File: config.mk
export PLATFORM = asap7
export DESIGN_NAME = dff_bank_arbiter_flat
export DESIGN_NICKNAME = d
export VERILOG_FILES = /design/src/rtl/dff_bank_pkg.sv /design/src/rtl/dff_bank_arbiter_if.sv /design/src/rtl/dff_word.sv /design/src/rtl/dff_bank_arbiter.sv /design/src/flat_wrapper.sv
export SDC_FILE = /design/constraint.sdc
export NUM_CORES = 1
export LEC_CHECK = 0
export BUFFER_PORTS_ARGS = -buffer_cell BUFx2_ASAP7_75t_R
export CAP_MARGIN = 25
export CORE_MARGIN = 1
export CORE_UTILIZATION = 45
export CORNER = BC
export DETAILED_ROUTE_END_ITERATION = 6
export GPL_TIMING_DRIVEN = 0
export HOLD_SLACK_MARGIN = 12.0
export PLACE_DENSITY = 0.67
export SLEW_MARGIN = 10
export SYNTH_ARGS = -nofsm -noshare
export SYNTH_HDL_FRONTEND = slang
export SYNTH_SLANG_ARGS = --single-unit
File: constraint.sdc
# times in ps, capacitances in fF
create_clock -name clk -period 350 [get_ports clk]
set_input_delay 0 -clock clk [delete_from_list [all_inputs] [get_ports clk]]
set_output_delay 0 -clock clk [all_outputs]
set_load 1 [all_outputs]
File: src/rtl/dff_bank_pkg.sv
// dff_bank_pkg
//   Shared types and constants for the DFF bank arbiter slice.
//   state_t   : arbiter FSM states
//   HOLD_CW   : width of the cool-down counter (covers 0..15 idle cycles)
//   calc_aw() : register-bank address width for a given depth
package dff_bank_pkg;

  typedef enum logic [1:0] {
    IDLE  = 2'd0,
    GRANT = 2'd1,
    COOL  = 2'd2
  } state_t;

  localparam int HOLD_CW = 4;

  function automatic int calc_aw(input int depth);
    return (depth > 1) ? $clog2(depth) : 1;
  endfunction

endpackage

File: src/rtl/dff_bank_arbiter_if.sv
// dff_bank_arbiter_if
//   Write-side handshake between the requesting control blocks and the arbiter.
//   req   : one level request bit per requester
//   addr  : per-requester target register, slice i = [i*AW +: AW]
//   wdata : per-requester write data, slice i = [i*WIDTH +: WIDTH]
//   gnt   : one-hot grant, one cycle per write
//   done  : one-cycle pulse when the write is committed
//   busy  : arbiter is not idle
//   master modport = requester side, slave modport = arbiter side.
interface dff_bank_arbiter_if #(
  parameter int NREQ  = 4,
  parameter int WIDTH = 8,
  parameter int DEPTH = 4
);
  import dff_bank_pkg::*;

  localparam int AW = calc_aw(DEPTH);

  logic [NREQ-1:0]       req;
  logic [NREQ*AW-1:0]    addr;
  logic [NREQ*WIDTH-1:0] wdata;
  logic [NREQ-1:0]       gnt;
  logic                  done;
  logic                  busy;

  modport master (output req, addr, wdata, input gnt, done, busy);
  modport slave  (input req, addr, wdata, output gnt, done, busy);

endinterface

File: src/rtl/dff_word.sv
// dff_word
//   One WIDTH-bit register of the shared bank.
//   clk   : rising-edge clock
//   rst_n : asynchronous active-low clear
//   we    : load enable
//   d     : data to load
//   q     : register contents
module dff_word #(
  parameter int WIDTH = 8
) (
  input  logic             clk,
  input  logic             rst_n,
  input  logic             we,
  input  logic [WIDTH-1:0] d,
  output logic [WIDTH-1:0] q
);

  always_ff @(posedge clk or negedge rst_n) begin
    if (!rst_n) begin
      q <= '0;
    end else if (we) begin
      q <= d;
    end
  end

endmodule

File: src/rtl/dff_bank_arbiter.sv
// dff_bank_arbiter
//   Round-robin arbiter sharing a DEPTH x WIDTH register bank among NREQ
//   writers: one write per grant, followed by HOLD_CYC forced idle cycles.
//   clk     : rising-edge clock
//   rst_n   : asynchronous active-low reset
//   bus     : write handshake (req/addr/wdata in, gnt/done/busy out)
//   rd_addr : free-running read select
//   rd_data : bank[rd_addr], straight from the register outputs
module dff_bank_arbiter
  import dff_bank_pkg::*;
#(
  parameter  int NREQ     = 4,
  parameter  int WIDTH    = 8,
  parameter  int DEPTH    = 4,
  parameter  int HOLD_CYC = 2,
  localparam int AW       = calc_aw(DEPTH)
) (
  input  logic             clk,
  input  logic             rst_n,
  dff_bank_arbiter_if.slave bus,
  input  logic [AW-1:0]    rd_addr,
  output logic [WIDTH-1:0] rd_data
);

  localparam int PW = (NREQ > 1) ? $clog2(NREQ) : 1;

  state_t               state;
  logic [PW-1:0]        ptr_q;
  logic [PW-1:0]        win_q;
  logic [NREQ-1:0]      gnt_q;
  logic                 done_q;
  logic                 busy_q;
  logic [HOLD_CW-1:0]   cnt_q;

  logic [PW-1:0]        pick;
  logic [PW-1:0]        scan_idx;
  logic                 found;
  logic [AW-1:0]        wr_addr;
  logic [WIDTH-1:0]     wr_data;
  logic [DEPTH-1:0]     we;
  logic [WIDTH-1:0]     bank_q [DEPTH];

  // Masked priority encoder: first asserted request scanning from the
  // round-robin pointer upward, wrapping at NREQ.
  always_comb begin
    pick     = ptr_q;
    found    = 1'b0;
    scan_idx = '0;
    for (int k = 0; k < NREQ; k++) begin
      scan_idx = PW'((int'(ptr_q) + k) % NREQ);
      if (!found && bus.req[scan_idx]) begin
        pick  = scan_idx;
        found = 1'b1;
      end
    end
  end

  // Address/data of the latched winner are taken live, so the write uses
  // whatever the winner presents at the closing edge of GRANT.
  always_comb begin
    wr_addr = '0;
    wr_data = '0;
    for (int i = 0; i < NREQ; i++) begin
      if (win_q == PW'(i)) begin
        wr_addr = bus.addr[i*AW +: AW];
        wr_data = bus.wdata[i*WIDTH +: WIDTH];
      end
    end
  end

  always_comb begin
    we = '0;
    for (int g = 0; g < DEPTH; g++) begin
      we[g] = (state == GRANT) && (wr_addr == AW'(g));
    end
  end

  for (genvar g = 0; g < DEPTH; g++) begin : g_bank
    dff_word #(.WIDTH(WIDTH)) u_word (
      .clk   (clk),
      .rst_n (rst_n),
      .we    (we[g]),
      .d     (wr_data),
      .q     (bank_q[g])
    );
  end

  assign rd_data = bank_q[rd_addr];

  // Arbiter FSM; gnt/done/busy are registered alongside the state so they
  // line up exactly with the GRANT cycle and the cycle after it.
  always_ff @(posedge clk or negedge rst_n) begin
    if (!rst_n) begin
      state  <= IDLE;
      ptr_q  <= '0;
      win_q  <= '0;
      gnt_q  <= '0;
      done_q <= 1'b0;
      busy_q <= 1'b0;
      cnt_q  <= '0;
    end else begin
      done_q <= 1'b0;
      case (state)
        IDLE: begin
          if (|bus.req) begin
            win_q  <= pick;
            gnt_q  <= NREQ'(1) << pick;
            busy_q <= 1'b1;
            state  <= GRANT;
          end
        end
        GRANT: begin
          gnt_q  <= '0;
          done_q <= 1'b1;
          ptr_q  <= (win_q == PW'(NREQ - 1)) ? '0 : win_q + PW'(1);
          cnt_q  <= '0;
          if (HOLD_CYC > 0) begin
            state <= COOL;
          end else begin
            state  <= IDLE;
            busy_q <= 1'b0;
          end
        end
        COOL: begin
          if (cnt_q == HOLD_CW'(HOLD_CYC - 1)) begin
            state  <= IDLE;
            busy_q <= 1'b0;
            cnt_q  <= '0;
          end else begin
            cnt_q <= cnt_q + HOLD_CW'(1);
          end
        end
        default: begin
          state  <= IDLE;
          busy_q <= 1'b0;
          gnt_q  <= '0;
        end
      endcase
    end
  end

  assign bus.gnt  = gnt_q;
  assign bus.done = done_q;
  assign bus.busy = busy_q;

endmodule

File: src/flat_wrapper.sv
// flat-port wrapper written by rule: the top's interface ports become plain ports
module dff_bank_arbiter_flat import dff_bank_pkg::*;
#(
  parameter  int NREQ     = 4,
  parameter  int WIDTH    = 8,
  parameter  int DEPTH    = 4,
  parameter  int HOLD_CYC = 2,
  localparam int AW       = calc_aw(DEPTH)
)
  (clk, rst_n, rd_addr, rd_data, bus_req, bus_addr, bus_wdata, bus_gnt, bus_done, bus_busy);
  dff_bank_arbiter_if #(.NREQ(NREQ), .WIDTH(WIDTH), .DEPTH(DEPTH)) bus_i ();
  input  logic clk;
  input  logic rst_n;
  input  logic [AW-1:0] rd_addr;
  output logic [WIDTH-1:0] rd_data;
  input wire logic [$bits(bus_i.req)-1:0] bus_req;
  input wire logic [$bits(bus_i.addr)-1:0] bus_addr;
  input wire logic [$bits(bus_i.wdata)-1:0] bus_wdata;
  output wire logic [$bits(bus_i.gnt)-1:0] bus_gnt;
  output wire logic [$bits(bus_i.done)-1:0] bus_done;
  output wire logic [$bits(bus_i.busy)-1:0] bus_busy;
  assign bus_i.req = bus_req;
  assign bus_i.addr = bus_addr;
  assign bus_i.wdata = bus_wdata;
  assign bus_gnt = bus_i.gnt;
  assign bus_done = bus_i.done;
  assign bus_busy = bus_i.busy;
  dff_bank_arbiter #(.NREQ(NREQ), .WIDTH(WIDTH), .DEPTH(DEPTH), .HOLD_CYC(HOLD_CYC)) u_core (.clk(clk), .rst_n(rst_n), .bus(bus_i), .rd_addr(rd_addr), .rd_data(rd_data));
endmodule
File: asap7_excerpts/config.mk
# Some lines of asap7/config.mk
# A value set with ?= is a default, which the design's own settings replace.
export DONT_USE_CELLS          = *x1p*_ASAP7* *xp*_ASAP7*
export DONT_USE_CELLS          += SDF* ICG*
export MIN_ROUTING_LAYER       ?= M2
export MIN_CLK_ROUTING_LAYER   ?= M4
export MAX_ROUTING_LAYER       ?= M7
File: asap7_excerpts/tech.lef
# Some lines of asap7/lef/asap7_tech_1x_201209.lef
LAYER M1
  TYPE ROUTING ;
  DIRECTION VERTICAL ;
  PITCH 0.036 ;
  WIDTH 0.018 ;
END M1
LAYER M2
  TYPE ROUTING ;
  DIRECTION HORIZONTAL ;
  WIDTH 0.018 ;
  PITCH 0.045 0.036 ;
END M2
LAYER M3
  TYPE ROUTING ;
  DIRECTION VERTICAL ;
  PITCH 0.036 ;
  WIDTH 0.018 ;
END M3
LAYER M4
  TYPE ROUTING ;
  DIRECTION HORIZONTAL ;
  PITCH 0.048 ;
  WIDTH 0.024 ;
END M4
LAYER M5
  TYPE ROUTING ;
  DIRECTION VERTICAL ;
  PITCH 0.048 ;
  WIDTH 0.024 ;
END M5
LAYER M6
  TYPE ROUTING ;
  DIRECTION HORIZONTAL ;
  PITCH 0.064 ;
  WIDTH 0.032 ;
END M6
LAYER M7
  TYPE ROUTING ;
  DIRECTION VERTICAL ;
  PITCH 0.064 ;
  WIDTH 0.032 ;
  TYPE ROUTING ;
  DIRECTION VERTICAL ;
END M7
# Some lines of asap7/lef/asap7sc7p5t_28_R_1x_220121a.lef
SITE asap7sc7p5t
  CLASS CORE ;
  SIZE 0.054 BY 0.270 ;
END asap7sc7p5t
File: asap7_excerpts/setRC.tcl
# Some lines of asap7/setRC.tcl
# kohm/um and fF/um, for estimates until the routed wires are extracted.
set_layer_rc -layer M2 -resistance 4.62311E-02 -capacitance 1.84542E-01
set_layer_rc -layer M3 -resistance 3.63251E-02 -capacitance 1.53955E-01
set_layer_rc -layer M4 -resistance 2.03083E-02 -capacitance 1.89434E-01
set_layer_rc -layer M5 -resistance 1.93005E-02 -capacitance 1.71593E-01
set_layer_rc -layer M6 -resistance 1.18619E-02 -capacitance 1.76146E-01
set_layer_rc -layer M7 -resistance 1.25311E-02 -capacitance 1.47030E-01
set_wire_rc -signal -resistance 3.23151E-02 -capacitance 1.73323E-01
set_wire_rc -clock -resistance 5.13971E-02 -capacitance 1.44549E-01
File: asap7_excerpts/cells.lib
/* Parts of the Liberty data used for synthesis and timing (excerpt, values as in the source).
   Cells: for some kinds of gate, the type with the most instances after synthesis of run 1. It also
   covers part of the worst setup path after synthesis of run 1. Delay tables are given for some
   arcs of that path, cut to the rows and columns near its slews and loads. Units and nominal
   conditions, the same in each file, are given once. Other cells, attributes and tables are
   omitted. */
/* asap7/lib/NLDM/asap7sc7p5t_AO_RVT_FF_nldm_211120.lib.gz */
library (asap7sc7p5t_AO_RVT_FF_nldm_211120) {
  delay_model : table_lookup;
  capacitive_load_unit (1,ff);
  leakage_power_unit : "1pW";
  time_unit : "1ps";
  voltage_unit : "1V";
  input_threshold_pct_fall : 50;
  input_threshold_pct_rise : 50;
  nom_temperature : 0;
  nom_voltage : 0.77;
  output_threshold_pct_fall : 50;
  output_threshold_pct_rise : 50;
  slew_lower_threshold_pct_fall : 10;
  slew_lower_threshold_pct_rise : 10;
  slew_upper_threshold_pct_fall : 90;
  slew_upper_threshold_pct_rise : 90;
  operating_conditions (PVT_0P77V_0C) {
    process : 1;
    temperature : 0;
    voltage : 0.77;
  }
  cell (AO21x1_ASAP7_75t_R) {
    area : 0.08748;
    leakage_power () {
      value : 82.0151;
    }
    pin (Y) {
      direction : output;
      function : "(A1 * A2) + (B)";
      max_capacitance : 46.08;
    }
    pin (A1) {
      direction : input;
      capacitance : 0.620008;
    }
    pin (A2) {
      direction : input;
      capacitance : 0.634173;
    }
    pin (B) {
      direction : input;
      capacitance : 0.634463;
    }
  }
}
/* asap7/lib/NLDM/asap7sc7p5t_INVBUF_RVT_FF_nldm_220122.lib.gz */
library (asap7sc7p5t_INVBUF_RVT_FF_nldm_211120) {
  lu_table_template (delay_template_7x7_x1) {
    variable_1 : input_net_transition;
    variable_2 : total_output_net_capacitance;
  }
  cell (BUFx6f_ASAP7_75t_R) {
    area : 0.1458;
    pin (Y) {
      direction : output;
      function : "A";
      max_capacitance : 184.32;
      timing () {
        related_pin : "A";
        timing_sense : positive_unate;
        timing_type : combinational;
        cell_fall (delay_template_7x7_x1) {
          index_1 ("10, 20");
          index_2 ("5.76, 11.52");
          values ( \
            "14.9841, 17.745", \
            "18.0847, 20.795" \
          );
        }
      }
    }
    pin (A) {
      direction : input;
      capacitance : 1.33316;
    }
  }
  cell (INVx1_ASAP7_75t_R) {
    area : 0.04374;
    leakage_power () {
      value : 32.6162;
    }
    pin (Y) {
      direction : output;
      function : "!A";
      max_capacitance : 46.08;
    }
    pin (A) {
      direction : input;
      capacitance : 0.683716;
    }
  }
  cell (INVx3_ASAP7_75t_R) {
    area : 0.0729;
    pin (Y) {
      direction : output;
      function : "!A";
      max_capacitance : 92.16;
      timing () {
        related_pin : "A";
        timing_sense : negative_unate;
        timing_type : combinational;
        cell_rise (delay_template_7x7_x1) {
          index_1 ("20, 40");
          index_2 ("2.88, 5.76, 11.52");
          values ( \
            "9.47072, 13.0249, 18.538", \
            "12.661, 17.4437, 24.6843" \
          );
        }
      }
    }
    pin (A) {
      direction : input;
      capacitance : 1.95945;
    }
  }
}
/* asap7/lib/NLDM/asap7sc7p5t_SIMPLE_RVT_FF_nldm_211120.lib.gz */
library (asap7sc7p5t_SIMPLE_RVT_FF_nldm_250407) {
  lu_table_template (delay_template_7x7) {
    variable_1 : input_net_transition;
    variable_2 : total_output_net_capacitance;
  }
  cell (NAND2x1_ASAP7_75t_R) {
    area : 0.08748;
    cell_leakage_power : 73.0228;
    leakage_power () {
      value : 73.0228;
    }
    pin (Y) {
      direction : output;
      function : "(!A) + (!B)";
      max_capacitance : 46.08;
    }
    pin (A) {
      direction : input;
      capacitance : 1.07898;
    }
    pin (B) {
      direction : input;
      capacitance : 1.08055;
    }
  }
  cell (NOR2x1_ASAP7_75t_R) {
    area : 0.08748;
    cell_leakage_power : 45.8729;
    leakage_power () {
      value : 45.8729;
    }
    pin (Y) {
      direction : output;
      function : "(!A * !B)";
      max_capacitance : 46.08;
      timing () {
        related_pin : "B";
        timing_sense : negative_unate;
        timing_type : combinational;
        cell_rise (delay_template_7x7) {
          index_1 ("5, 10");
          index_2 ("0.72, 1.44");
          values ( \
            "5.97304, 7.93538", \
            "7.35075, 9.4301" \
          );
        }
      }
    }
    pin (A) {
      direction : input;
      capacitance : 1.08944;
    }
    pin (B) {
      direction : input;
      capacitance : 1.10419;
    }
  }
}
/* asap7/lib/NLDM/asap7sc7p5t_SEQ_RVT_FF_nldm_220123.lib */
library (asap7sc7p5t_SEQ_RVT_FF_nldm_220123) {
  lu_table_template (delay_template_7x7) {
    variable_1 : input_net_transition;
    variable_2 : total_output_net_capacitance;
  }
  cell (DFFASRHQNx1_ASAP7_75t_R) {
    area : 0.37908;
    leakage_power () {
      value : 190.671;
    }
    pin (QN) {
      direction : output;
      function : "IQN";
      max_capacitance : 46.08;
      timing () {
        related_pin : "CLK";
        timing_sense : non_unate;
        timing_type : rising_edge;
        cell_fall (delay_template_7x7) {
          index_1 ("5, 10, 20");
          index_2 ("2.88, 5.76");
          values ( \
            "46.7566, 56.3899", \
            "48.2945, 57.9249", \
            "51.0991, 60.73" \
          );
        }
      }
    }
    pin (CLK) {
      direction : input;
      capacitance : 0.503152;
    }
    pin (D) {
      direction : input;
      capacitance : 0.623429;
    }
    pin (RESETN) {
      direction : input;
      capacitance : 0.802909;
    }
    pin (SETN) {
      direction : input;
      capacitance : 1.16446;
    }
    ff (IQN,IQNN) {
      clear : "!SETN";
      clocked_on : "CLK";
      next_state : "!D";
      preset : "!RESETN";
    }
  }
}
# ---- Yosys cells after proc, flatten, opt, wreduce, memory -nomap -nowiden
# Index checks and enable logic that the tools add are counted.
dict set report word_totals {
  register_bits 48
  input_bits 48
  out_inout_bits 14
  elab_cells 92
}
dict set report op_classes {
  addsub 5
  n_lt_le_gt_ge 5
  n_eq_ne 11
  n_shift 1
  mux 37
  bitwise_logic 3
  reduce_logical 19
}
# op n
set ops {}
lappend ops {{$mux 8} 6}
lappend ops {{$mux 2} 10}
lappend ops {{$bmux 8 s2} 1}
lappend ops {{$pmux 4 s2} 2}
lappend ops {{$lt 2x3->1 const B} 4}
lappend ops {{$eq 2x2->1 const B} 5}
lappend ops {{$mux 1} 10}
lappend ops {{$bmux 1 s2} 4}
lappend ops {{$mux 4} 2}
lappend ops {{$logic_and 1x1->1} 7}
lappend ops {{$eq 2x1->1 const B} 3}
lappend ops {{$logic_not 2->1} 3}
lappend ops {{$pmux 2 s3} 1}
lappend ops {{$reduce_and 2->1} 3}
lappend ops {{$add 2x1->2 const B} 2}
lappend ops {{$add 2x2->2 const B} 2}
lappend ops {{$add 4x1->4 const B} 1}
lappend ops {{$eq 4x1->1 const B} 1}
lappend ops {{$ne 2x1->1 const B} 2}
lappend ops {{$reduce_or 4->1} 1}
lappend ops {{$shl 1x2->4 const A} 1}
lappend ops {{$ge 3x3->1 const B} 1}
lappend ops {{$logic_not 1->1} 3}
lappend ops {{$not 2->3} 1}
lappend ops {{other kinds (4)} 5}

# ---- Longest topological paths before layout
# Gate-level depths: netlist of run 1.
dict set report logic_depth {
  depth_word 15
  depth_mapped 9
  depth_no_buf 6
}

# ---- Hierarchy
# From an unflattened synthesis of run 1, not the netlist that was laid out.
dict set report unflattened {
  cells_unflattened 364
  hier_area_um2 45.329
}
# module instances cells_each area_per_inst_um2 seq_area_each_um2
set modules_own_cells {}
lappend modules_own_cells {dff_bank_arbiter 1 224 24.217 6.065}
lappend modules_own_cells {dff_word 4 35 5.278 3.033}

# ---- Worst setup path before layout of run 1
# No wires, ideal clock.
dict set report synth_timing {
  path_kind {reg-to-reg}
  startpoint {reg u_core.win_q[1]}
  endpoint {reg u_core.g_bank[3].u_word.q[5]}
  t_arrival_ps 185.4
  required_time_ps 335.4
  setup_slack_ps 149.9
  path_stages_with_launch 9
  path_buffers 3
  period_less_slack_ps 200.1
  path_cell_list {DFFASRHQNx1 > INVx3 > BUFx6f > AOI211x1 > OR5x1 > BUFx6f > BUFx12f > NOR2x1 > AO21x2}
}
dict set report synth_between {
  elab_chain_len 7
  word_cells_on_any_way 14
  cone_classes {eq/ne (4); mux (8); reduce/logical (2)}
}
# element line
set synth_rtl {}
lappend synth_rtl {{from (decl)} dff_bank_arbiter.sv:29} ;# logic [PW-1:0] win_q;
lappend synth_rtl {{from (signal assigned)} dff_bank_arbiter.sv:106} ;# win_q <= pick;
lappend synth_rtl {{$logic_not 2->1} dff_bank_arbiter.sv:64} ;# if (win_q == PW'(i)) begin
lappend synth_rtl {{$mux 2 (4 in series)} dff_bank_arbiter.sv:64}
lappend synth_rtl {{$eq 2x2->1} dff_bank_arbiter.sv:74} ;# we[g] = (state == GRANT) && (wr_addr == AW'(g));
lappend synth_rtl {{$logic_and 1x1->1} dff_bank_arbiter.sv:74}
lappend synth_rtl {{to (signal assigned)} dff_word.sv:20} ;# q <= '0;
lappend synth_rtl {{to (signal assigned)} dff_word.sv:22} ;# q <= d;
lappend synth_rtl {{to (decl)} dff_word.sv:15} ;# output logic [WIDTH-1:0] q
# Several ways; a longest one is shown, not always the timed one.
# A chain may end at the register's enable or synchronous reset.

# ---- Final worst setup path of run 1
dict set report layout_timing {
  startpoint {reg u_core.win_q[1]}
  endpoint {reg u_core.g_bank[1].u_word.q[5]}
}
dict set report layout_between {
  elab_chain_len 7
  word_cells_on_any_way 14
  cone_classes {eq/ne (4); mux (8); reduce/logical (2)}
}
# element line
set layout_rtl {}
lappend layout_rtl {{$logic_not 2->1} dff_bank_arbiter.sv:64}
lappend layout_rtl {{$mux 2 (4 in series)} dff_bank_arbiter.sv:64}
lappend layout_rtl {{$eq 2x1->1} dff_bank_arbiter.sv:74}
lappend layout_rtl {{$logic_and 1x1->1} dff_bank_arbiter.sv:74}
lappend layout_rtl {{to (signal assigned)} dff_word.sv:20}
lappend layout_rtl {{to (signal assigned)} dff_word.sv:22}
lappend layout_rtl {{to (decl)} dff_word.sv:15}
# Several ways; a longest one is shown, not always the timed one.

# ---- Use of the excerpt's cells after synthesis of run 1
# lib_cell n area_um2
set synth_cell_usage {}
lappend synth_cell_usage {DFFASRHQNx1 48 18.196}
lappend synth_cell_usage {INVx1 41 1.793}
lappend synth_cell_usage {AO21x1 34 2.974}
lappend synth_cell_usage {NOR2x1 26 2.274}
lappend synth_cell_usage {NAND2x1 22 1.925}
lappend synth_cell_usage {BUFx6f 6 0.875}
lappend synth_cell_usage {INVx3 2 0.146}
lappend synth_cell_usage {{other types (28)} 150 16.811}
lappend synth_cell_usage {{all cells} 329 44.994}

# ---- Slew, load and delay along the worst setup path after synthesis of run 1
# No wires, ideal clock.
dict set report synth_launch {
  path_kind {reg-to-reg}
  launch_clock_arrival_ps 0.0
}
# lib_cell pins edges input_transition_ps load_cap_fF cell_delay_ps
set synth_path_arcs {}
lappend synth_path_arcs {DFFASRHQNx1 {CLK to QN} {rise to fall} 0.0 3.84 48.4}
lappend synth_path_arcs {INVx3 {A to Y} {fall to rise} 31.4 7.99 18.1}
lappend synth_path_arcs {BUFx6f {A to Y} {rise to rise} 23.0 11.43 20.4}
lappend synth_path_arcs {AOI211x1 {A1 to Y} {rise to fall} 15.2 0.52 12.2}
lappend synth_path_arcs {OR5x1 {D to Y} {fall to fall} 15.6 1.33 35.6}
lappend synth_path_arcs {BUFx6f {A to Y} {fall to fall} 14.9 9.21 18.1}
lappend synth_path_arcs {BUFx12f {A to Y} {fall to fall} 11.4 7.29 14.7}
lappend synth_path_arcs {NOR2x1 {B to Y} {fall to rise} 7.3 0.63 6.4}
lappend synth_path_arcs {AO21x2 {B to Y} {rise to rise} 8.3 0.62 11.6}
dict set report synth_path_end {
  t_arrival_ps 185.4
  required_time_ps 335.4
  setup_slack_ps 149.9
}

==> summary.md, run 1 <==
| Metric | Value |
|---|---|
| Final Hold Viols | `0` |
| Crit Path Max Fanout | `10` |
| Clk slew on worst S/H paths | `31 ps` |
| Row count | `36` |
| Comb power frac | `57.6%` |
| CP Class | `flip-flop to flip-flop` |
| FF-to-FF Start | `u_core.win_q[1]` |
| HPWL Detailed | `698 µm` |
| Post-route cell area | `57.1 µm²` |
| CP arrival | `257 ps` |
| Slew @ Worst Pin | `164 ps` |
| Drt drc | `0` |
| Detailed router's first-iteration violation count | `156` |
| Worst path required time | `378 ps` |
| M4 global-route usage | `2.74%` |
| TritonCTS Buffers | `5` |
| Wirelength per Cell | `1.67 µm` |
| Synth area leaders | `DFFASRHQNx1 40%, AO21x1 6.6%, NOR2x1 5.1%, OAI21x1 4.7%, OA211x2 4.4%` |
| Cell internal pwr | `0.767 mW` |
| Placement Cell Area | `53.5 µm²` |
| Drt pass-1 iters | `4` |
| Switching Share | `40.0%` |
| Final wirelength | `922 µm` |
| Sw Pwr | `0.512 mW` |
| Drt via density | `6.28` |
| Leak | `28.0 nW` |
| Critical R2R Capture | `u_core.g_bank[1].u_word.q[5]` |
| GRT Residual Overflow | `0` |
| Vias in the first global route | `3225` |
| Most frequent cells in the layout | `111 x BUFx2, 48 x DFFASRHQNx1, 48 x TIEHIx1` |
| Status | `complete, no violations` |
| Horiz. Die Dim | `12.0 µm` |
| IO Port Bufs | `60` |
| CTS tree | `built` |
| Clock power frac | `10.8%` |
| Sequential power share | `31.6%` |
| Fraction of layout cells with a size suffix above 1 | `38.6%` |
| Asr flop ratio synth | `100%` |
| Height of the die | `12.0 µm` |
| Crit path largest cell delay | `56 ps` |
| Max-cap violations | `0` |
| Post-synth top area share | `40.4%` |
| Slew Viols, Final | `0` |
| Initial Util | `46.6%` |
| Tmin final | `229 ps` |
| Die area | `144 µm²` |
| Yosys cell types | `35` |
| Skew-Pair Late Insertion Delay | `41 ps` |
| Tot Pwr | `1.28 mW` |
| Post-Synthesis Cell Area | `45.0 µm²` |
| Area Overhead vs Synth | `26.9%` |
| Number of diodes | `0` |
| FF-to-FF setup slack | `121 ps` |
| Hold slack final | `12.8 ps` |
| Avg Cell Area, Syn | `0.137 µm²` |
| Fillcell total | `538` |
| CP Cell Sequence | `BUFx6f, BUFx3, NAND2x1, OA211x2, BUFx2, AO21x2, BUFx2, OR3x1, OAI21x1` |
| CTS H-tree depth | `2` |
| M3 GRT Util | `14.9%` |
| Synth area leader | `DFFASRHQNx1` |
| Final period util | `65.4%` |
| Ys flop type | `DFFASRHQNx1` |
| Clk_skew | `4.64 ps` |
| DRT antenna net count | `0` |
| Synthesized instance count | `329` |
| Layout Nets | `526` |
| Startpoint Class | `flip-flop` |
| CP dominant cell by count | `BUFx2` |
| Slew headroom | `48.9%` |
| Synth Register Bits | `48` |
| First-pass GRT wire length | `1540 µm` |
| Clock Sinks | `48` |
| Setup TNS | `0 ps` |
| Hold path endpoint | `u_core.g_bank[1].u_word.q[1]` |
| Num ports | `62` |
| Final setup viols | `0` |
| RSZ-0062 raised after global routing | `false` |
| YS warnings | `1` |
| PwrDens | `22400 mW/mm²` |
| VDD IR max | `0.00538 V` |
| Vias after detailed routing | `3462` |
| Register area share after synthesis | `40.4%` |
| GR Util M2 | `19.6%` |
| Core area | `96.6 µm²` |
| Hold path depth | `6` |
| Fin cells | `551` |
| Max frequency | `4370 MHz` |
| Longest Clk Path Bufs | `2` |
| CP max stage cell | `DFFASRHQNx1` |
| R2R depth | `9` |
| Largest net degree at the start of global routing | `49` |
| Hold_sp | `bus_wdata[25]` |
| CP endpoint kind | `flip-flop` |
| Most common cell after layout, fill and taps aside | `BUFx2` |
| Placed insts | `508` |
| Clk root buf | `BUFx2` |
| Most Crowded Layer GR | `M2` |
| Post-CTS Resized | `0` |
| Total track usage | `7.94%` |
| Placer Congestion | `0.542` |
| Worst min path class | `input pin to flip-flop` |
| Worst setup path startpoint | `u_core.win_q[1]` |
## state kept, by name, indices dropped and copies added (netlist names)
name and flops:
u_core.bus.busy 1, u_core.bus.gnt 4, u_core.bus.done 1, u_core.state 2
u_core.ptr_q 2, u_core.cnt_q 4, u_core.g_bank.u_word.q 32, u_core.win_q 2
## critical path, delay by kind of cell, from the launching register on
kind | cells | cell delay [ps]
AND/OR/NAND/NOR | 2 | 30
buffers and inverters | 4 | 74
AO/OA/AOI/OAI | 3 | 52
flip-flops | 1 | 56
## stage by stage
step                      util [%]  setup WS (ps)
final                         59.1            121
after detailed placement      55.4            139
after global placement        55.4            140
after floorplan                  -            150
after CTS                     59.1            122
after global routing          59.1            114
## power groups by stage
stage	logic, mW	registers, mW	clock network, mW
CTS	0.741	0.405	0.139
floorplan	0.605	0.401	0
detailed placement	0.707	0.412	0
global route	0.775	0.410	0.144
global placement	0.702	0.410	0
finish	0.737	0.405	0.138
## repair_timing
action | in CTS | in global routing
setup endpoints to repair | 0 | 0
setup buffers | 0 | 0
endpoints found under the hold margin | 86 | 0
hold buffers | 35 | 0
## worst max path at each step
| stage | slack, ps | cells past startpoint | end |
|---|---|---|---|
| finish | 121 | 9 | u_core.g_bank[1].u_word.q[5] |
| global route | 114 | 9 | u_core.g_bank[1].u_word.q[5] |
| CTS | 122 | 9 | u_core.g_bank[1].u_word.q[5] |
| detailed placement | 139 | 8 | u_core.g_bank[3].u_word.q[6] |
| global placement | 140 | 8 | u_core.g_bank[3].u_word.q[6] |
| floorplan | 150 | 8 | u_core.g_bank[3].u_word.q[5] |
## kinds of logic after synthesis
family                 synth area share (%)
XOR/XNOR                              0.713
other                                0.0972
flip-flops                             40.4
AO/OA/AOI/OAI                          29.4
AND/OR/NAND/NOR                        19.9
buffers and inverters                  9.46
## Yosys cell counts, drive strengths merged (5+ instances only)
cell and n:
DFFASRHQN 48, AO21 46, INV 45, NOR2 27
NAND2 24, BUF 21, OAI21 18, OA211 17
OR3 14, AND3 11, AOI21 10, OR2 8
OA21 6, AND2 5
## area by class of cell
class / instances / area (µm²) / share of cell area (%)
Inverter: 45 / 2.06 / 3.60
Timing Repair Buffer: 95 / 6.93 / 12.1
Multi-Input combinational cell: 214 / 22.5 / 39.4
Tap cell: 72 / 2.10 / 3.68
Tie cell: 48 / 2.10 / 3.68
Buffer: 21 / 2.20 / 3.86
Sequential cell: 48 / 18.2 / 31.9
Clock buffer: 8 / 1.01 / 1.76
## routing by layer
layer  wire length [µm]  up-vias
M3                  428      212
M5                   23        0
M6                    0        0
M1                    -     1368
M4                   93       28
M7                    0        -
M2                  376     1854
No activity file was read; power rests on OpenSTA's default activity.
==> run 2: changes to the inputs <==
--- a/config.mk
+++ b/config.mk
@@ -13,7 +13,7 @@
 export DETAILED_ROUTE_END_ITERATION = 6
 export GPL_TIMING_DRIVEN = 0
 export HOLD_SLACK_MARGIN = 12.0
-export PLACE_DENSITY = 0.67
+export PLACE_DENSITY = 0.69
 export SLEW_MARGIN = 10
 export SYNTH_ARGS = -nofsm -noshare
 export SYNTH_HDL_FRONTEND = slang
==> constraint.sdc (replaced) <==
# times in ps, capacitances in fF
create_clock -name clk -period 210 [get_ports clk]
set_input_delay 0 -clock clk [delete_from_list [all_inputs] [get_ports clk]]
set_output_delay 0 -clock clk [all_outputs]
set_load 1 [all_outputs]
==> summary.md, run 2 (synthesis results as in run 1) <==
| Metric | Value |
|---|---|
| Vias in the first global route | `3274 (+1.5%)` |
| Area Overhead vs Synth | `29.5%` |
| CP Cell Sequence | `BUFx6f, AND2x4, AOI211x1, OR5x1, BUFx6f, BUFx6f, NOR2x1, AO21x2` |
| Max frequency | `4790 MHz (+9.6%)` |
| Fin cells | `565 (+2.5%)` |
| Slew headroom | `49.5% (+0.57 points)` |
| HPWL Detailed | `686 µm (-1.7%)` |
| Clk slew on worst S/H paths | `32 ps (about the same)` |
| Drt drc | `0 (unchanged)` |
| Worst path required time | `239 ps (-138 ps)` |
| GRT Residual Overflow | `0 (unchanged)` |
| CP endpoint kind | `flip-flop` |
| Skew-Pair Late Insertion Delay | `42 ps (about the same)` |
| Die area | `144 µm² (unchanged)` |
| Core area | `96.6 µm² (unchanged)` |
| Setup TNS | `0 ps (unchanged)` |
| Num ports | `62 (unchanged)` |
| Drt via density | `6.23 (-0.84%)` |
| Fraction of layout cells with a size suffix above 1 | `40.8% (+2.1 points)` |
| CP delay by family, top | `simple AND/OR/NAND/NOR gates` |
| Largest net degree at the start of global routing | `49 (unchanged)` |
| Most common cell after layout, fill and taps aside | `BUFx2` |
| Initial Util | `46.6% (unchanged)` |
| CP dominant cell by count | `BUFx6f` |
| Fin util | `60.3% (+1.2 points)` |
| Clk root buf | `BUFx2` |
| Final setup viols | `0 (unchanged)` |
| Horiz. Die Dim | `12.0 µm (unchanged)` |
| Height of the die | `12.0 µm (unchanged)` |
| Slew Viols, Final | `0 (unchanged)` |
| Top reg by flops | `u_core.g_bank.u_word.q` |
| Placed insts | `508 (unchanged)` |
| Vias after detailed routing | `3520 (+1.7%)` |
| CTS H-tree depth | `2 (unchanged)` |
| Final wirelength | `951 µm (+3.1%)` |
| Status | `complete, no violations` |
| VDD IR max | `0.00836 V (+55%)` |
| First-pass GRT wire length | `1550 µm (+0.45%)` |
| Startpoint Class | `flip-flop` |
| Most frequent cells in the layout | `120 x BUFx2, 48 x DFFASRHQNx1, 48 x TIEHIx1` |
| Final period util | `99.5% (+34 points)` |
| Layout Nets | `540 (+2.7%)` |
| Tmin final | `209 ps (-20.1 ps)` |
| Final Hold Viols | `0 (unchanged)` |
| Max reg flops | `32 (unchanged)` |
| Drt pass-1 iters | `4 (unchanged)` |
| Slew @ Worst Pin | `162 ps (-1.84 ps)` |
| Row count | `36 (unchanged)` |
| Wirelength per Cell | `1.68 µm (+0.59%)` |
| WP buf/inv | `3 (-1)` |
| Worst min path class | `input pin to flip-flop` |
| Total track usage | `8.01% (+0.073 points)` |
| Leak | `29.1 nW (+3.9%)` |
| CP Class | `flip-flop to flip-flop` |
| Max-cap violations | `0 (unchanged)` |
| Crit path largest cell delay | `57 ps (about the same)` |
| TritonCTS Buffers | `5 (unchanged)` |
| Detailed router's first-iteration violation count | `78 (-50%)` |
| Clock Sinks | `48 (unchanged)` |
| PwrDens | `36500 mW/mm² (+63%)` |
| Longest Clk Path Bufs | `2 (unchanged)` |
| CP max stage cell | `DFFASRHQNx1` |
| Number of diodes | `0 (unchanged)` |
| CP arrival | `238 ps (-18 ps)` |
| Fillcell total | `546 (+1.5%)` |
| RSZ-0062 raised after global routing | `true` |
| Crit Path Max Fanout | `9 (-1)` |
| CTS tree | `built` |
| DRT antenna net count | `0 (unchanged)` |
| Placer Congestion | `0.530 (-2.1%)` |
| IO Port Bufs | `60 (unchanged)` |
| Clk_skew | `4.61 ps (-0.0285 ps)` |
[run 2: area by class of cell]
cell class                 instances  area, µm²  share of cell area [%]
tap                               72       2.10                    3.60
inverter                          45       2.06                    3.53
timing repair buffer             109       8.16                    14.0
clock buffer                       7      0.671                    1.15
clock inverter                     1     0.0729                   0.125
tie                               48       2.10                    3.60
multi-input combinational        214       22.6                    38.7
buffer                            21       2.32                    3.98
sequential                        48       18.2                    31.2
[run 2: layer usage]
| metal | vias to the layer above | GRT usage (%) | routed length [µm] |
|---|---|---|---|
| M6 | 0 | 0 | 0 |
| M1 | 1396 | - | - |
| M5 | 0 | 1.85 | 24 |
| M4 | 32 | 2.77 | 93 |
| M3 | 189 | 15.4 | 459 |
| M7 | - | 0 | 0 |
| M2 | 1903 | 19.2 | 374 |
[run 2: final timing paths]
kind | from | endpoint | slack (ps) | cells past startpoint
setup / recovery | u_core.win_q[1] | u_core.g_bank[3].u_word.q[1] | 1 | 8
hold reg to reg | u_core.bus.gnt[1] | u_core.bus.gnt[1] | 40 | 1
hold / removal | bus_wdata[9] | u_core.g_bank[1].u_word.q[1] | 14 | 6
max in group asynchronous | rst_n | u_core.g_bank[1].u_word.q[5] | 156 | 4
setup reg to reg | u_core.win_q[1] | u_core.g_bank[3].u_word.q[1] | 1 | 8
min in group asynchronous | rst_n | u_core.g_bank[1].u_word.q[4] | 16 | 4
[run 2: report_power, final]
part | internal, mW | total [mW] | leakage [nW] | switching (mW)
registers | 0.560 | 0.673 | 5.55 | 0.113
logic | 0.626 | 1.27 | 23.0 | 0.641
clock network | 0.0737 | 0.184 | 0.538 | 0.111
[run 2: worst min-delay path, cell delays in order]
cell	delay, ps
BUFx2	11
NAND2x1	5
OA211x2	16
AO21x1	17
OR3x1	15
OAI21x1	5
[run 2: per-stage QoR]
stage / worst slack (ps) / power [mW] / hold slack [ps] / area (µm²)
finish: 1.14 / 2.12 / 13.6 / 58.2
global route: -6.23 / 2.21 / 12.1 / 58.2
CTS: 0.908 / 2.09 / 12.1 / 57.1
detailed placement: -1.47 / 1.86 / 37.4 / 53.5
global placement: -0.229 / 1.85 / 36.4 / 53.5
floorplan: 9.93 / 1.68 / -16.9 / 47.0
[run 2: repair_timing]
action | CTS | global route
cloned | 0 | 1
setup buffers | 1 | 4
hold buffers | 37 | 6
pin swaps | 0 | 4
gates resized for setup | 0 | 3
endpoints found under the setup margin | 2 | 15
endpoints found under the hold margin | 86 | 3
==> run 3: changes to the inputs <==
--- a/config.mk
+++ b/config.mk
@@ -5,15 +5,15 @@
 export SDC_FILE = /design/constraint.sdc
 export NUM_CORES = 1
 export LEC_CHECK = 0
-export BUFFER_PORTS_ARGS = -buffer_cell BUFx2_ASAP7_75t_R
 export CAP_MARGIN = 25
 export CORE_MARGIN = 1
 export CORE_UTILIZATION = 45
 export CORNER = BC
 export DETAILED_ROUTE_END_ITERATION = 6
+export DONT_BUFFER_PORTS = 1
 export GPL_TIMING_DRIVEN = 0
 export HOLD_SLACK_MARGIN = 12.0
-export PLACE_DENSITY = 0.69
+export PLACE_DENSITY = 0.63
 export SLEW_MARGIN = 10
 export SYNTH_ARGS = -nofsm -noshare
 export SYNTH_HDL_FRONTEND = slang
==> summary.md, run 3 (synthesis results as in run 1) <==
| Metric | Value |
|---|---|
| Layout Nets | `505 (-6.5%)` |
| Hold path depth | `5 (-1)` |
| CP dominant cell by count | `BUFx6f` |
| PwrDens | `37400 mW/mm² (+2.6%)` |
| Fin cells | `527 (-6.7%)` |
| Vias in the first global route | `3101 (-5.3%)` |
| Drt via density | `6.40 (+2.8%)` |
| Most frequent cells in the layout | `77 x BUFx2, 48 x DFFASRHQNx1, 48 x TIEHIx1` |
| IO Port Bufs | `0 (-100%)` |
| Wirelength per Cell | `1.82 µm (+8.3%)` |
| CTS H-tree depth | `2 (unchanged)` |
| FF-to-FF setup slack | `2 ps (about the same)` |
| CP delay by family, top | `buffers and inverters` |
| Slew @ Worst Pin | `157 ps (-4.90 ps)` |
| Clock Sinks | `48 (unchanged)` |
| Leak | `28.0 nW (-3.6%)` |
| Number of diodes | `0 (unchanged)` |
| Sequential power share | `32.4% (+0.7 points)` |
| Clock power frac | `6.4% (-2.3 points)` |
| FF-to-FF Start | `u_core.win_q[1]` |
| Most common cell after layout, fill and taps aside | `BUFx2` |
| Placer Congestion | `0.558 (+5.3%)` |
| Hold_sp | `bus_addr[4]` |
| CP arrival | `237 ps (-2 ps)` |
| Max reg flops | `32 (unchanged)` |
| Hold slack final | `13.2 ps (-0.407 ps)` |
| Slew headroom | `51.0% (+1.5 points)` |
| Sw Pwr | `0.858 mW (-0.80%)` |
| Row count | `36 (unchanged)` |
| Cell internal pwr | `1.22 mW (-2.9%)` |
| HPWL Detailed | `677 µm (-1.4%)` |
| CP max stage cell | `DFFASRHQNx1` |
| Num ports | `62 (unchanged)` |
| Final wirelength | `961 µm (+1.1%)` |
| Die area | `144 µm² (unchanged)` |
| WP buf/inv | `4 (+1)` |
| Placement Cell Area | `49.1 µm² (-8.2%)` |
| Area occupied by multi-input gates | `22.6 µm² (+0.26%)` |
| Slew Viols, Final | `0 (unchanged)` |
| Height of the die | `12.0 µm (unchanged)` |
| Status | `complete, no violations` |
| Max frequency | `4800 MHz (+0.28%)` |
| CP endpoint kind | `flip-flop` |
| GRT Residual Overflow | `0 (unchanged)` |
| Fillcell total | `499 (-8.6%)` |
| Drt pass-1 iters | `4 (unchanged)` |
| Crit path largest cell delay | `57 ps (about the same)` |
| First-pass GRT wire length | `1520 µm (-1.7%)` |
| Core area | `96.6 µm² (unchanged)` |
| Clk slew on worst S/H paths | `29 ps (-2 ps)` |
| Tot Pwr | `2.08 mW (-2.0%)` |
| Comb power frac | `61.2% (+1.6 points)` |
| Worst min path class | `input pin to flip-flop` |
| Area Overhead vs Synth | `23.7%` |
| Clk root buf | `BUFx2` |
| CP Cell Sequence | `INVx3, BUFx6f, AOI211x1, OR5x1, BUFx6f, BUFx12f, NOR2x1, AO21x2` |
| Critical R2R Capture | `u_core.g_bank[3].u_word.q[6]` |
| R2R depth | `8 (unchanged)` |
| CP Class | `flip-flop to flip-flop` |
| Post-route cell area | `55.6 µm² (-4.5%)` |
| Skew-Pair Late Insertion Delay | `41 ps (about the same)` |
| Tmin final | `208 ps (-0.591 ps)` |
| TritonCTS Buffers | `5 (unchanged)` |
| Initial Util | `46.6% (unchanged)` |
| Final period util | `99.2% (-0.28 points)` |
| Final Hold Viols | `0 (unchanged)` |
| DRT antenna net count | `0 (unchanged)` |
| Fin util | `57.6% (-2.7 points)` |
| Horiz. Die Dim | `12.0 µm (unchanged)` |
| Hold path endpoint | `u_core.g_bank[1].u_word.q[2]` |
| Switching Share | `41.2% (+0.52 points)` |
| Placed insts | `448 (-12%)` |
| Startpoint Class | `flip-flop` |
| Vias after detailed routing | `3374 (-4.1%)` |
| Final setup viols | `0 (unchanged)` |
| Largest net degree at the start of global routing | `49 (unchanged)` |
| Total track usage | `7.98% (-0.027 points)` |
| Max-cap violations | `0 (unchanged)` |
| VDD IR max | `0.00931 V (+11%)` |
| Longest Clk Path Bufs | `2 (unchanged)` |
| Detailed router's first-iteration violation count | `74 (-5.1%)` |
| CTS tree | `built` |
| Worst path required time | `238 ps (about the same)` |
| Top reg by flops | `u_core.g_bank.u_word.q` |
| Fraction of layout cells with a size suffix above 1 | `36.0% (-4.7 points)` |
| Drt drc | `0 (unchanged)` |
| Crit Path Max Fanout | `8 (-1)` |
| RSZ-0062 raised after global routing | `true` |
| Clk_skew | `4.25 ps (-0.362 ps)` |
| Reg area | `18.2 µm² (unchanged)` |
[run 3: cell count changes in the layout (fill, tap and decap cells not counted)]
cell	change
BUFx12	-1
BUFx2	-43
BUFx3	+5
BUFx4	-1
BUFx6f	+3
INVx3	-1
NOR2x1	-1
NOR2x2	+1
[run 3: repair_timing]
| action | 4_1_cts | 5_1_grt |
|---|---|---|
| pin swaps | 2 | 3 |
| hold endpoints to repair | 88 | 4 |
| resized for setup | 0 | 8 |
| setup buffers | 6 | 5 |
| cloned | 0 | 0 |
| endpoints found under the setup margin | 2 | 23 |
| hold buffers | 61 | 2 |
[run 3: tightest hold or removal path, stage by stage]
cell      delay, ps
AOI211x1         13
OR3x1            14
BUFx2            20
OR3x1            16
OAI21x1           5
[run 3: metal layers]
metal	track usage, %	wire, µm	up-vias
M2	18.3	378	1827
M5	2.16	29	0
M6	0	0	0
M7	0	0	-
M1	-	-	1323
M4	2.55	84	39
M3	15.9	468	185
[run 3: how the worst max path moves through the flow]
stage,startpoint,endpoint,cells past startpoint
after global routing,u_core.win_q[1],u_core.g_bank[3].u_word.q[5],8
final,u_core.win_q[1],u_core.g_bank[3].u_word.q[6],8
after CTS,u_core.win_q[1],u_core.g_bank[1].u_word.q[6],8
after detailed placement,u_core.win_q[1],u_core.g_bank[3].u_word.q[5],8
after floorplan,u_core.win_q[1],u_core.g_bank[3].u_word.q[5],8
after global placement,u_core.win_q[1],u_core.g_bank[3].u_word.q[6],8
[run 3: area by class of cell]
class,instances,area share (%)
multi-input cells,214,40.7
flip-flops and latches,48,32.7
repair buffers,74,10.4
plain buffers,21,4.30
well taps,72,3.77
tie cells,48,3.77
inverters,45,3.69
clock buffers,5,0.655
[run 3: per-stage QoR]
step                setup slack (ps)  TNS (ps)
floorplan                       9.93         0
global placement               -2.85     -5.55
detailed placement             -3.70     -7.23
CTS                           0.0324         0
global route                   -2.92     -14.4
finish                          1.73         0
[run 3: power groups by stage]
| stage | Clock, mW | Sequential, mW | Combinational (mW) |
|---|---|---|---|
| 6_report | 0.134 | 0.673 | 1.27 |
| 5_1_grt | 0.145 | 0.682 | 1.33 |
| 4_1_cts | 0.135 | 0.674 | 1.23 |
| 3_5_place_dp | 0 | 0.684 | 1.11 |
| 3_3_place_gp | 0 | 0.682 | 1.10 |
| 2_1_floorplan | 0 | 0.669 | 1.01 |
